$ cat config.mk
export PLATFORM = ihp-sg13g2
export DESIGN_NAME = candidate_match_reader
export DESIGN_NICKNAME = d
export VERILOG_FILES = /design/src/rtl/candidate_match_reader_pkg.sv /design/src/rtl/match_skid_fifo.sv /design/src/rtl/pipe_delay.sv /design/src/rtl/candidate_match_reader.sv
export SDC_FILE = /design/constraint.sdc
export NUM_CORES = 1
export LEC_CHECK = 0
export BUFFER_PORTS_ARGS = -buffer_cell sg13g2_buf_1
export CAP_MARGIN = 20
export CORE_UTILIZATION = 40
export DETAILED_ROUTE_END_ITERATION = 16
export HOLD_SLACK_MARGIN = 0.1
export MAX_ROUTING_LAYER = Metal4
export PLACE_DENSITY = 0.69
export RECOVER_POWER = 50
export SLEW_MARGIN = 15
export SYNTH_ARGS = -nofsm -noshare
export SYNTH_HDL_FRONTEND = slang
export SYNTH_HIERARCHICAL = 1
export SYNTH_SLANG_ARGS = --single-unit
$ cat constraint.sdc
create_clock -name clk -period 2.25 [get_ports clk]
set_input_delay 0.3375 -clock clk [delete_from_list [all_inputs] [get_ports clk]]
set_output_delay 0.3375 -clock clk [all_outputs]
set_load 0.005 [all_outputs]
$ cat src/rtl/candidate_match_reader_pkg.sv
// Shared constants, FSM state type and address helper for the candidate-match reader.
package candidate_match_reader_pkg;
  localparam int MEM_SIZE   = 5;
  localparam int DATA_WIDTH = 12;
  localparam int ADDR_WIDTH = MEM_SIZE + 3;
  localparam int CNT_WIDTH  = MEM_SIZE + 1;

  typedef enum logic [1:0] {IDLE = 2'd0, WAIT = 2'd1, READ = 2'd2} state_e;

  // Memory address: two spare high bits, the page bit, then the entry index.
  function automatic logic [ADDR_WIDTH-1:0] page_addr(input logic page,
                                                      input logic [MEM_SIZE-1:0] idx);
    return {2'b00, page, idx};
  endfunction
endpackage

$ cat src/rtl/match_skid_fifo.sv
// Small synchronous FIFO with occupancy count and synchronous clear; head word shows zero when empty.
module match_skid_fifo #(
  parameter int WIDTH = 12,
  parameter int DEPTH = 4
) (
  input  logic                         clk,
  input  logic                         reset,
  input  logic                         clear,
  input  logic                         push,
  input  logic [WIDTH-1:0]             push_data,
  input  logic                         pop,
  output logic [WIDTH-1:0]             pop_data,
  output logic                         valid,
  output logic [$clog2(DEPTH+1)-1:0]   count
);
  localparam int CW = $clog2(DEPTH + 1);
  localparam int PW = (DEPTH > 1) ? $clog2(DEPTH) : 1;

  logic [WIDTH-1:0] mem [DEPTH];
  logic [PW-1:0]    wr_ptr, rd_ptr;
  logic             do_push, do_pop;

  assign valid    = (count != '0);
  assign pop_data = valid ? mem[rd_ptr] : '0;
  assign do_pop   = pop && valid;
  assign do_push  = push && ((count != CW'(DEPTH)) || do_pop);

  function automatic logic [PW-1:0] next_ptr(input logic [PW-1:0] p);
    return (p == PW'(DEPTH - 1)) ? '0 : p + PW'(1);
  endfunction

  always_ff @(posedge clk) begin
    if (do_push) mem[wr_ptr] <= push_data;
  end

  always_ff @(posedge clk or negedge reset) begin
    if (!reset) begin
      wr_ptr <= '0;
      rd_ptr <= '0;
      count  <= '0;
    end else if (clear) begin
      wr_ptr <= '0;
      rd_ptr <= '0;
      count  <= '0;
    end else begin
      if (do_push) wr_ptr <= next_ptr(wr_ptr);
      if (do_pop)  rd_ptr <= next_ptr(rd_ptr);
      if (do_push && !do_pop)      count <= count + CW'(1);
      else if (!do_push && do_pop) count <= count - CW'(1);
    end
  end
endmodule

$ cat src/rtl/pipe_delay.sv
// Fixed-depth register delay line, reset to zero.
module pipe_delay #(
  parameter int WIDTH = 1,
  parameter int DEPTH = 1
) (
  input  logic             clk,
  input  logic             reset,
  input  logic [WIDTH-1:0] din,
  output logic [WIDTH-1:0] dout
);
  logic [WIDTH-1:0] stages [DEPTH];

  always_ff @(posedge clk or negedge reset) begin
    if (!reset) begin
      for (int i = 0; i < DEPTH; i++) stages[i] <= '0;
    end else begin
      stages[0] <= din;
      for (int i = 1; i < DEPTH; i++) stages[i] <= stages[i-1];
    end
  end

  assign dout = stages[DEPTH-1];
endmodule

$ cat src/rtl/candidate_match_reader.sv
// Reads back the candidate-match page filled in the previous BX and streams it downstream.
// Handshake: a word moves when valid_out && ready_in; data_out is stable while valid_out waits.
module candidate_match_reader
  import candidate_match_reader_pkg::*;
#(
  parameter int RD_LATENCY = 2,
  parameter int TMUX       = 6,
  parameter int FIFO_DEPTH = 4
) (
  input  logic                  clk,
  input  logic                  reset,
  input  logic                  en_proc,
  input  logic [1:0]            start,
  output logic [1:0]            done,
  input  logic [5:0]            number_in,
  output logic [ADDR_WIDTH-1:0] read_add,
  input  logic [DATA_WIDTH-1:0] data_in,
  output logic [DATA_WIDTH-1:0] data_out,
  output logic                  valid_out,
  input  logic                  ready_in,
  output logic                  overflow,
  output state_e                fsm_state
);
  localparam int         FCW          = $clog2(FIFO_DEPTH + 1);
  localparam logic [5:0] PAGE_ENTRIES = 6'(2 ** MEM_SIZE);

  state_e                state, next_state;
  logic [2:0]            bx;
  logic                  page, wait_cnt;
  logic [CNT_WIDTH-1:0]  cnt, idx, clamped;
  logic [RD_LATENCY-1:0] rd_pipe;
  logic [ADDR_WIDTH-1:0] last_add;
  logic                  issue, flush, new_bx, pop;
  logic [FCW-1:0]        fifo_count;
  logic [FCW:0]          used;

  assign flush     = start[1];
  assign new_bx    = start[0] & ~start[1];
  assign clamped   = (number_in > PAGE_ENTRIES) ? CNT_WIDTH'(PAGE_ENTRIES) : CNT_WIDTH'(number_in);
  assign pop       = valid_out & ready_in;
  assign fsm_state = state;

  // Credits: words already queued plus reads still in the memory pipe.
  always_comb begin
    used = (FCW+1)'(fifo_count);
    for (int i = 0; i < RD_LATENCY; i++) used = used + (FCW+1)'(rd_pipe[i]);
  end

  always_ff @(posedge clk or negedge reset) begin
    if (!reset) state <= IDLE;
    else        state <= next_state;
  end

  always_comb begin
    next_state = state;
    if (flush)       next_state = IDLE;
    else if (new_bx) next_state = WAIT;
    else begin
      case (state)
        WAIT:    if (wait_cnt) next_state = (clamped == '0) ? IDLE : READ;
        READ:    if (issue && (idx == cnt - CNT_WIDTH'(1))) next_state = IDLE;
        default: next_state = state;
      endcase
    end
  end

  // A strobe in the same cycle preempts the read that would otherwise issue.
  always_comb begin
    issue    = (state == READ) && en_proc && (start == 2'b00) &&
               (used < (FCW+1)'(FIFO_DEPTH));
    read_add = issue ? page_addr(page, idx[MEM_SIZE-1:0]) : last_add;
  end

  always_ff @(posedge clk or negedge reset) begin
    if (!reset) begin
      bx       <= 3'b111;
      page     <= 1'b0;
      wait_cnt <= 1'b0;
      cnt      <= '0;
      idx      <= '0;
      last_add <= '0;
      overflow <= 1'b0;
      rd_pipe  <= '0;
    end else begin
      overflow <= new_bx && (state != IDLE);
      if (issue) last_add <= read_add;
      rd_pipe  <= flush ? '0 : ((rd_pipe << 1) | RD_LATENCY'(issue));
      if (flush) begin
        bx       <= 3'b111;
        wait_cnt <= 1'b0;
      end else if (new_bx) begin
        bx       <= bx + 3'd1;
        page     <= bx[0];
        wait_cnt <= 1'b0;
      end else if (state == WAIT) begin
        wait_cnt <= 1'b1;
        if (wait_cnt) begin
          cnt <= clamped;
          idx <= '0;
        end
      end else if (issue) begin
        idx <= idx + CNT_WIDTH'(1);
      end
    end
  end

  match_skid_fifo #(.WIDTH(DATA_WIDTH), .DEPTH(FIFO_DEPTH)) u_fifo (
    .clk       (clk),
    .reset     (reset),
    .clear     (flush),
    .push      (rd_pipe[RD_LATENCY-1] & ~flush),
    .push_data (data_in),
    .pop       (pop),
    .pop_data  (data_out),
    .valid     (valid_out),
    .count     (fifo_count)
  );

  pipe_delay #(.WIDTH(2), .DEPTH(TMUX)) u_done (
    .clk   (clk),
    .reset (reset),
    .din   (start),
    .dout  (done)
  );
endmodule
### Word-level counts from Yosys, hierarchy flattened

Memory sizes are Yosys's and may differ from the RTL's.
Index checks and enable logic that the tools add are counted.

| operators by class | value |
|---|---|
| mux-type cells | 29 |
| magnitude comparators | 2 |
| reductions and logical operators | 27 |
| multipliers | 0 |
| add/sub/neg operators | 9 |
| shifts and indexed selects | 0 |
| div/mod/pow operators | 0 |
| bitwise gates (word level) | 6 |
| equality and inequality tests | 9 |

Operators with widths:

| kind | count |
|---|---|
| two-way mux 2 bit | 12 |
| two-way mux 6 bit | 4 |
| two-way mux 3 bit | 5 |
| two-way mux 12 bit | 1 |
| nonzero test 2 bit | 5 |
| logical AND 1 bit | 9 |
| nonzero test 3 bit | 3 |
| two-way mux 8 bit | 1 |
| inequality test 4 bit, second input constant | 2 |
| AND reduction 4 bit | 2 |
| adder 3 x 1 -> 3 bit, second input constant | 2 |
| adder 6 x 1 -> 6 bit, second input constant | 1 |
| == test 2 bit, second input constant | 3 |
| == test 6 bit | 1 |
| > comparator 6 bit, second input constant | 1 |
| logical NOT 6 bit | 1 |
| subtractor 6 x 1 -> 6 bit, second input constant | 1 |
| two-way mux 1 bit | 5 |
| adder 2 x 1 -> 2 bit, second input constant | 2 |
| adder 3 x 1 -> 4 bit | 1 |
| adder 4 x 1 -> 4 bit | 1 |
| < comparator 4 x 3 -> 1 bit, second input constant | 1 |
| one-hot mux 2 bit (2 select lines) | 1 |
| nonzero test 4 bit | 1 |
| other kinds (12) | 16 |

| storage, ports and cells | value |
|---|---|
| input port bits | 24 |
| bits in read-only memories | 0 |
| memories kept | 1 |
| logic and storage cells | 101 |
| flip-flop bits (word level) | 49 |
| output and inout port bits | 26 |
| memory bits (writable) | 48 |
| bits in latches | 0 |

Memories:

| name | words | width | rd ports | clocked after memory_dff | wr ports | line | source |
|---|---|---|---|---|---|---|---|
| u_fifo.mem | 4 | 12 | 1 | 0 | 1 | match_skid_fifo.sv:19 | `logic [WIDTH-1:0] mem [DEPTH];` |

### Longest topological paths before layout

Gate-level depths: netlist of run 1.

| logic depth | value |
|---|---|
| depth in word-level cells | 10 |
| gate-level depth with buffers | 10 |
| gate-level depth less buffers | 6 |

### Modules after synthesis

Netlist of run 1, hierarchy kept.

By module, submodules not included:

| module | area each (um^2) | instances | cells an instance | seq. area each (um^2) |
|---|---|---|---|---|
| match_skid_fifo | 4,664.8 | 1 | 181 | 2,694.4 |
| candidate_match_reader | 2,581.9 | 1 | 131 | 1,371.7 |
| pipe_delay | 602.4 | 1 | 14 | 587.9 |

### Least setup slack after synthesis of run 1

Ideal clock, no wire load.

| timing path | value |
|---|---|
| kind | register to register |
| from | reg u_fifo.count[0] |
| to | mem u_fifo.mem[3][10] |
| cell stages (with the launch flop) | 11 |
| arrival time | 1,488 ps |
| required time | 2,128 ps |
| path buffers | 4 |
| period minus slack after synthesis | 1,610 ps |
| setup time | 122 ps |
| setup slack | 640 ps |
| cells stage by stage | dfrbpq_1 -> or3_1 -> buf_1 -> buf_1 -> and2_1 -> nor2_1 -> a21o_1 -> buf_4 -> nor3_2 -> buf_2 -> mux2_1 |

| on the way | value |
|---|---|
| word-level cells in the longest chain between the ends | 7 |
| elaborated cells between the ends (all ways) | 8 |
| those cells by class | 1 x eq/ne; 2 x mux; 1 x bitwise; 4 x reduce/logical |

Ends and longest elaborated chain:

| what | line | source |
|---|---|---|
| from (decl) | match_skid_fifo.sv:14 | `output logic [$clog2(DEPTH+1)-1:0] count` |
| from (signal assigned) | match_skid_fifo.sv:48 | `if (do_push && !do_pop) count <= count + CW'(1);` |
| from (signal assigned) | match_skid_fifo.sv:49 | `else if (!do_push && do_pop) count <= count - CW'(1);` |
| nonzero test 3 bit | match_skid_fifo.sv:23 | `assign valid = (count != '0);` |
| named net valid_out | candidate_match_reader.sv:19 | `output logic valid_out,` |
| bitwise AND 1 bit | candidate_match_reader.sv:40 | `assign pop = valid_out & ready_in;` |
| named net pop | candidate_match_reader.sv:33 | `logic issue, flush, new_bx, pop;` |
| logical AND 1 bit | match_skid_fifo.sv:25 | `assign do_pop = pop && valid;` |
| logical OR 1 bit | match_skid_fifo.sv:26 | `assign do_push = push && ((count != CW'(DEPTH)) \|\| do_pop);` |
| logical AND 1 bit | match_skid_fifo.sv:26 |  |
| two-way mux 1 bit | match_skid_fifo.sv:33 | `if (do_push) mem[wr_ptr] <= push_data;` |
| two-way mux 1 bit (implied by the code) | match_skid_fifo.sv:33 |  |
| to (decl) | match_skid_fifo.sv:19 |  |

The timed path passes the listed nets, and every way through them passes these cells.

### Worst setup path in the final report of run 1

| timing path | value |
|---|---|
| from | reg u_fifo.count[1] |
| to | out read_add[3] |

| on the way | value |
|---|---|
| word-level cells in the longest chain between the ends | 5 |

Ends and longest elaborated chain:

| what | line | source |
|---|---|---|
| adder 3 x 1 -> 4 bit | candidate_match_reader.sv:46 | `for (int i = 0; i < RD_LATENCY; i++) used = used + (FCW+1)'(rd_pipe[i]);` |
| adder 4 x 1 -> 4 bit | candidate_match_reader.sv:46 |  |
| < comparator 4 x 3 -> 1 bit | candidate_match_reader.sv:70 | `(used < (FCW+1)'(FIFO_DEPTH));` |
| logical AND 1 bit | candidate_match_reader.sv:69 | `issue = (state == READ) && en_proc && (start == 2'b00) &&` |
| two-way mux 8 bit | candidate_match_reader.sv:71 | `read_add = issue ? page_addr(page, idx[MEM_SIZE-1:0]) : last_add;` |
| to (decl) | candidate_match_reader.sv:16 | `output logic [ADDR_WIDTH-1:0] read_add,` |

Every way passes these cells.

==> reports/results.tsv, run 1 <==
metric	value	unit
status	complete, but fails checks	
failed_checks	max-fanout violations	
yosys_warnings	5	
slew_violations	0	
crit_chain	buf_1, inv_1, a21oi_1, or2_1, inv_8, buf_1, mux2_1, buf_1	
gr-usage-all-layers	0.0773	
num_vias	2668	
metal4WireLength	34	um
numPortBuffers	49	
pwr-share-comb	0.027	
path_clk_slew	0.03	ns
antenna_found_initial	0	
final_common_cell	dfrbpq_1	
rsz0062_at_grt	false	
final_antenna_net_count	0	
drv_fanout	1	
clk_latency	0.29	ns
synthesis.area	0.00785	sq mm
yosysSeqAreaShare	0.593	
clkPwrFrac	0.387	
finalCritPeriodShare	0.872	
finalPower	4010	uW
worstMarginPinSlew	0.552	ns
cts-root-buf	buf_8	
antenna_cells	0	
synthFlopType	dfrbpq_1	
gp_routability_congestion	0.586	
slowest_stage	or2_1	
cts_made_buffers	17	
io_pins	50	
grt_pass1_vias	3003	
clock-sinks	95	
rows	36	
core	0.0190	sq mm
die_area	0.0307	sq mm
worst_setup_path_start_kind	flip-flop	
routed_wirelength	11.9	mm
sequentialPowerShare	0.587	
slowest_delay	0.25	ns
worst-setup-path-type	flip-flop to output port	
avgSynthCellArea	24.1	sq um
crit_top_cell	buf_1	
drtIter0Drc	56	
fmax	0.510	GHz
area_growth_syn_to_layout	19.0	%
p_sw	564	uW
setup_viol	0	
period_needed	1.96	ns
dp_hpwl	8.97	mm
slew_headroom	0.780	
firstDrtPassIters	4	
power.leakage	0.661	uW
whs	0.192	ns
synth-seq-cells	95	
drive_above_1_share	0.0573	
hold_path.class	flip-flop to flip-flop	
taps	0	
fin_skew	0.00553	ns
fill_cells	1045	
wl_metal2	6.49	mm
ys_types	36	
post_cts_resized	0	
grt_pass1_wl	19.7	mm
die_y	175	um
setup_tns	0	ns
cts-htree-levels	4	
worstPathArrival	1.62	ns
worstPathRequired	1.91	ns
syn_inst	326	
wl_metal3	5.35	mm
drv_cap	0	
end_kind	output port	
internal_power	3440	uW
cts_buffer_depth	2	
viasPerCell	5.88	
die_w	175	um
wire_per_inst	26.1	um
power.share.switching	0.141	
drc_errors	0	
cts_tree	done	
layout.nets	479	
peakVddDrop	3.75	mV
initial_core_util	0.413	
mostFrequentLayoutCells	dfrbpq_1 (95), buf_1 (75), mux2_1 (63), tiehi (48), and2_1 (18)	
cts_setup_buffers	0	
crit_fanout	8	
grt_max_degree	17	
hold_viol	0	
p_per_area	429	mW/mm^2
overflow	0	
ctsHoldBuffers	0	
==> cells by family after synthesis <==
group | Yosys count | synth area share
DFF | 95 | 0.593
and+or+nand+nor | 93 | 0.111
muxes | 76 | 0.206
buffers and inverters | 24 | 0.0326
AOI/OAI and AO/OA | 22 | 0.0280
xor gates and xnor gates | 15 | 0.0277
other | 1 | 0.000925
==> stage by stage <==
step           setup slack (ns)  instance area [sq um]  std cells  utilization
5_1_grt                   0.152                   9340        454        0.492
2_1_floorplan             0.640                   8190        373            -
4_1_cts                   0.251                   9340        454        0.492
3_5_place_dp              0.441                   8590        436        0.452
3_3_place_gp              0.480                   8590        436        0.452
6_report                  0.289                   9340        454        0.492
==> state kept, by name (all words and copies together) (netlist names) <==
| signal | cells |
|---|---|
| u_fifo/count | 3 |
| u_done/stages | 10 |
| last_add | 8 |
| cnt | 6 |
| u_fifo/mem | 48 |
| u_fifo/rd_ptr | 2 |
| u_done/dout | 2 |
| idx | 6 |
| wait_cnt | 1 |
| rd_pipe | 2 |
| overflow | 1 |
| u_fifo/wr_ptr | 2 |
| bx | 1 |
| fsm_state | 2 |
| page | 1 |
==> metal layers <==
layer | vias to the layer above | global-route usage | part of all wire
Metal2 | 1209 | 0.140 | 0.55
Metal4 | 0 | 0 | 0.0029
Metal1 | 1451 | - | -
Metal5 | - | - | 0
Metal3 | 8 | 0.0887 | 0.45
==> critical path: cells and delay by family, from the launching register on <==
| kind | cells | cell delay (ns) |
|---|---|---|
| buffers and inverters | 5 | 0.51 |
| DFF | 1 | 0.18 |
| muxes | 1 | 0.17 |
| AOI/OAI and AO/OA | 1 | 0.23 |
| and+or+nand+nor | 1 | 0.25 |
==> worst paths after layout <==
kind                       slack, ns               end  cells after the start              from
setup / recovery                0.29       read_add[3]                      8   u_fifo/count[1]
hold / removal                  0.19  u_done/stages[3]                      0  u_done/stages[5]
hold reg to reg                 0.19  u_done/stages[3]                      0  u_done/stages[5]
setup reg to reg                0.64  u_fifo/mem[3][4]                      7   u_fifo/count[2]
max in group asynchronous       1.34       last_add[2]                      3             reset
min in group asynchronous       0.39             bx[0]                      1             reset
==> synth_stat cells, types with 5 or more instances <==
cell / instances / area share
buf_2: 5 / 0.0058
xnor2_1: 11 / 0.020
and2_1: 18 / 0.021
inv_1: 8 / 0.0055
nor2b_1: 13 / 0.015
a21oi_1: 9 / 0.010
nand2_1: 9 / 0.0083
o21ai_1: 7 / 0.0081
dfrbpq_1: 95 / 0.59
mux2_1: 63 / 0.15
nor2_1: 15 / 0.014
mux4_1: 12 / 0.058
buf_1: 5 / 0.0046
nor4_1: 6 / 0.0083
nand3_1: 6 / 0.0069
==> layout make-up <==
type | instances | area (sq um) | share of cell area
Inverter | 9 | 61.7 | 0.00660
Timing Repair Buffer | 78 | 591 | 0.0633
Sequential cell | 95 | 4650 | 0.498
Clock buffer | 17 | 749 | 0.0802
Clock inverter | 1 | 5.44 | 0.000583
Tie cell | 48 | 348 | 0.0373
Multi-Input combinational cell | 206 | 2930 | 0.314
==> power by group through the flow <==
stage | combinational [uW] | sequential (uW) | clock (uW)
after floorplan | 63.7 | 2370 | 0
after global routing | 122 | 2350 | 1640
after CTS | 107 | 2350 | 1580
after global placement | 105 | 2370 | 0
after detailed placement | 106 | 2370 | 0
final | 107 | 2350 | 1550
Power figures use the tool's default switching activity.
==> run 2: changes to the inputs <==
==> constraint.sdc (replaced) <==
create_clock -name clk -period 2.25 [get_ports clk]
set_input_delay 0.1125 -clock clk [delete_from_list [all_inputs] [get_ports clk]]
set_output_delay 0.1125 -clock clk [all_outputs]
set_load 0.005 [all_outputs]
==> reports/results.tsv, run 2 (same netlist as run 1, synthesis figures left out) <==
metric	value	unit
status	complete, but fails checks	
failed_checks	max-fanout violations	
gr-usage-all-layers	0.0771	
hold_viol	0	
critPathLaunch	start[1]	
period_needed	1.94	ns
firstDrtPassIters	4	
area_growth_syn_to_layout	22.2	%
largest_register_ffs	48	
crit_top_cell	buf_1	
peakVddDrop	5.88	mV
fmax	0.517	GHz
finalCritPeriodShare	0.860	
cts_setup_buffers	0	
overflow	0	
final_common_cell	dfrbpq_1	
final_antenna_net_count	0	
drive_above_1_share	0.0514	
rows	36	
crit_end	read_add[5]	
largest_register	u_fifo/mem	
timing.rr.start	u_fifo/count[2]	
setup_ws	0.314	ns
cts_made_buffers	17	
die_area	0.0307	sq mm
setup_tns	0	ns
crit_chain	dlygate4sd3_1, buf_1, nor2_1, nand4_1, or2_1, inv_8, buf_1, mux2_1, buf_1	
p_per_area	420	mW/mm^2
io_pins	50	
largestRegisters	u_fifo/mem x48, u_done/stages x10, last_add x8	
r2r_slack	0.59	ns
cts_tree	done	
grt_pass1_wl	19.2	mm
numPortBuffers	49	
worst-setup-path-type	primary input to output port	
finalPower	4030	uW
drtIter0Drc	110	
grt_pass1_vias	2975	
setup_viol	0	
grt_max_degree	17	
antenna_cells	0	
worstPathArrival	1.82	ns
cts_buffer_depth	2	
ff2ff_path_depth	7	
r2r-end	u_fifo/mem[3][8]	
slew_headroom	0.767	
clk_latency	0.30	ns
slowest_stage	dlygate4sd3_1	
worstPathRequired	2.14	ns
gp_routability_congestion	0.584	
worst_setup_path_start_kind	primary input	
routed_wirelength	11.7	mm
slew_violations	0	
viasPerCell	5.72	
path_clk_slew	0.03	ns
slowest_delay	0.36	ns
cts-htree-levels	4	
pre_cts_slack	0.597	ns
die_y	175	um
die_w	175	um
fin_skew	0.0139	ns
core	0.0190	sq mm
cts-root-buf	buf_8	
end_kind	output port	
crit_fanout	8	
drv_cap	0	
antenna_found_initial	0	
dp_hpwl	8.76	mm
wire_per_inst	25.1	um
taps	0	
rsz0062_at_grt	false	
mostFrequentLayoutCells	dfrbpq_1 (95), buf_1 (69), mux2_1 (63), tiehi (48), dlygate4sd3_1 (20)	
layout.nets	492	
worstMarginPinSlew	0.585	ns
clock-sinks	95	
post_cts_resized	0	
drc_errors	0	
num_vias	2671	
initial_core_util	0.413	
hold_path.class	primary input to asynchronous set/reset pin	
power.leakage	0.656	uW
drv_fanout	1	
## run 2: power by group
part / switching, uW / internal, uW
clock network: 485 / 1060
registers: 19.2 / 2330
logic: 60.4 / 66.4
total: 565 / 3460
## run 2: how the worst min path moves through the flow
| stage | startpoint | end | slack (ns) | cells after the start |
|---|---|---|---|---|
| floorplan | start[0] | u_done/stages[10] | 0.14 | 0 |
| global placement | u_done/stages[7] | u_done/stages[5] | 0.18 | 0 |
| detailed placement | u_done/stages[7] | u_done/stages[5] | 0.18 | 0 |
| CTS | reset | last_add[4] | 0.11 | 1 |
| global route | reset | last_add[3] | 0.13 | 1 |
| finish | reset | last_add[4] | 0.11 | 1 |
## run 2: layout make-up
type / instances / area [sq um]
clock buffer: 17 / 749
inverter: 9 / 61.7
fill: 1008 / 9410
multi-input combinational: 206 / 2930
sequential: 95 / 4650
timing repair buffer: 91 / 846
clock inverter: 1 / 5.44
tie: 48 / 348
## run 2: timing repair
item | in CTS | in global routing
hold buffers | 20 | 0
endpoints found under the setup margin | 0 | 0
endpoints found under the hold margin | 60 | 0
## run 2: worst max-delay path: cells and delay by family
family / cells / cell delay (ns)
AND/OR/NAND/NOR: 3 / 0.72
buffers and inverters: 5 / 0.80
multiplexers: 1 / 0.20
## run 2: metrics by stage
stage | cell area [sq um] | hold slack (ns) | utilization | cells
finish | 9590 | 0.108 | 0.505 | 467
global route | 9590 | 0.135 | 0.505 | 467
CTS | 9600 | 0.112 | 0.505 | 467
detailed placement | 8520 | 0.184 | 0.448 | 429
global placement | 8520 | 0.185 | 0.448 | 429
floorplan | 8190 | 0.145 | - | 373
## run 2: layer usage
metal   up-vias  share of wire  global-route usage  routed length, um
Metal3       14           0.45              0.0896               5270
Metal4        0          0.010                   0                120
Metal2     1182           0.54               0.138               6330
Metal1     1475              -                   -                  -
Metal5        -              0                   -                  0
==> run 3: changes to the inputs <==
--- a/config.mk
+++ b/config.mk
@@ -5,13 +5,14 @@
 export SDC_FILE = /design/constraint.sdc
 export NUM_CORES = 1
 export LEC_CHECK = 0
+export ABC_AREA = 1
 export BUFFER_PORTS_ARGS = -buffer_cell sg13g2_buf_1
 export CAP_MARGIN = 20
 export CORE_UTILIZATION = 40
 export DETAILED_ROUTE_END_ITERATION = 16
 export HOLD_SLACK_MARGIN = 0.1
 export MAX_ROUTING_LAYER = Metal4
-export PLACE_DENSITY = 0.69
+export PLACE_DENSITY = 0.68
 export RECOVER_POWER = 50
 export SLEW_MARGIN = 15
 export SYNTH_ARGS = -nofsm -noshare
==> reports/results.tsv, run 3 <==
metric	value	unit
mostFrequentLayoutCells	dfrbpq_1 (95), buf_1 (84), nand2_1 (75), o21ai_1 (72), inv_1 (70)	
synthFlopType	dfrbpq_1	
syn_inst	501	
fmax	0.570	GHz
cts_made_buffers	17	
grt_pass1_vias	3727	
crit_fanout	8	
synth_commonest_cells	dfrbpq_1 (95), nand2_1 (73), o21ai_1 (72)	
core	0.0198	sq mm
grt-busiest-layer	Metal2	
slew_headroom	0.829	
metal2_usage	0.160	
drtIter0Drc	153	
drv_fanout	1	
setup_tns	0	ns
grt_pass1_wl	22.7	mm
fin_skew	0.00779	ns
ff2ff_path_depth	9	
clk_latency	0.30	ns
cts-root-buf	buf_8	
slew_violations	0	
gp_routability_congestion	0.598	
dp_cells	609	
finalPower	4910	uW
synth.top_cell.area_share	0.575	
peakVddDrop	8.36	mV
worstPathRequired	2.14	ns
yosysMostFrequentCell	dfrbpq_1	
num_vias	3593	
ys_types	28	
r2r-end	u_fifo/mem[2][9]	
post_cts_resized	0	
antenna_cells	0	
synth-seq-cells	95	
drive_above_1_share	0.0644	
drc_errors	0	
largest_register_ffs	48	
die_w	177	um
gr-usage-metal4	0.00274	
period_needed	1.76	ns
routed_wirelength	14.0	mm
fin_area	0.00992	sq mm
failed_checks	max-fanout violations	
overflow	0	
clock-sinks	95	
firstDrtPassIters	4	
dp_hpwl	10.6	mm
worstMarginPinSlew	0.429	ns
final_antenna_net_count	0	
hold_viol	0	
initial_core_util	0.409	
cts_tree	done	
layout.nets	677	
hold_path.class	primary input to asynchronous set/reset pin	
worst_setup_path_start_kind	primary input	
ctsHoldBuffers	25	
yosys_warnings	5	
avgSynthCellArea	16.2	sq um
setup_viol	0	
final_common_cell	dfrbpq_1	
gr-usage-all-layers	0.0879	
largestRegisters	u_fifo/mem x48, u_done/stages x10, last_add x8	
fin_cells	652	
yosysSeqAreaShare	0.575	
antenna_found_initial	0	
grt_util_metal3	0.0980	
wire_per_inst	21.4	um
ys_top_cells_by_area	dfrbpq_1 (57%), o21ai_1 (8.1%), a21oi_1 (6.8%)	
rsz0062_at_grt	false	
die_y	177	um
whs	0.132	ns
taps	0	
end_kind	output port	
cts-htree-levels	4	
io_pins	50	
rows	37	
worstPathArrival	1.64	ns
die_area	0.0314	sq mm
power.leakage	0.674	uW
path_clk_slew	0.03	ns
cts_buffer_depth	2	
numPortBuffers	49	
post_dp_cell_area	0.00880	sq mm
r2r_slack	0.57	ns
finalCritPeriodShare	0.780	
timing.rr.start	u_fifo/count[0]	
synth.largest_area_cell	dfrbpq_1	
drv_cap	0	
cts_setup_buffers	0	
p_per_area	495	mW/mm^2
status	complete, but fails checks	
largest_register	u_fifo/mem	
area_growth_syn_to_layout	22.6	%
worst-setup-path-type	primary input to output port	
synthesis.area	0.00809	sq mm
grt_max_degree	17	
viasPerCell	5.51	
run 3: changes by cell type after synthesis, moves of 6 or more:
cell,change
nand2_1,+64
mux2_1,-61
nor2_2,+13
nand2_2,+6
and2_1,-18
buf_1,+7
nor2_1,+16
mux4_1,-12
a21oi_2,+8
xnor2_1,-8
o21ai_1,+65
inv_1,+61
a21oi_1,+52
run 3: logic make-up after synthesis:
| kind of cell | count (synthesis) | synth area share |
|---|---|---|
| AND/OR/NAND/NOR | 160 | 0.164 |
| AO/OA/AOI/OAI | 141 | 0.163 |
| flip-flops | 95 | 0.575 |
| buffers and inverters | 95 | 0.0800 |
| XOR/XNOR | 7 | 0.0126 |
| multiplexers | 2 | 0.00448 |
| other | 1 | 0.000897 |
run 3: area by class of cell:
type / count / area (sq um)
Clock buffer: 17 / 749
Clock inverter: 1 / 5.44
Timing Repair Buffer: 109 / 1020
Multi-Input combinational cell: 310 / 2750
Tie cell: 48 / 348
Fill cell: 1134 / 9880
Sequential cell: 95 / 4650
Inverter: 72 / 401
run 3: through the flow:
stage,utilization,worst slack (ns)
3_5_place_dp,0.444,0.757
5_1_grt,0.501,0.340
6_report,0.501,0.494
2_1_floorplan,-,1.10
3_3_place_gp,0.444,0.819
4_1_cts,0.503,0.578
run 3: worst max path at each step:
stage | endpoint | slack, ns | startpoint | cells after the start
floorplan | u_fifo/mem[3][4] | 1.10 | u_fifo/count[0] | 11
global placement | u_fifo/mem[2][8] | 0.82 | u_fifo/count[0] | 9
detailed placement | u_fifo/mem[2][8] | 0.76 | u_fifo/count[0] | 9
CTS | read_add[1] | 0.58 | start[1] | 9
global route | read_add[1] | 0.34 | start[1] | 9
finish | read_add[1] | 0.49 | start[1] | 9
run 3: critical path, cell delays in order:
cell           delay (ns)
dlygate4sd3_1        0.37
buf_1                0.09
nor2_1               0.09
nand3_1              0.10
nor2_1               0.23
buf_1                0.17
buf_1                0.20
mux2_1               0.20
buf_1                0.08
run 3: metal layers:
layer	up-vias	wire length, um
Metal1	1943	-
Metal5	-	0
Metal2	1579	7620
Metal3	71	5890
Metal4	0	453
run 3: where the power goes:
part,internal (uW),total (uW),switching (uW)
Combinational,300,761,461
Clock,1060,1560,495
Sequential,2510,2590,75.9
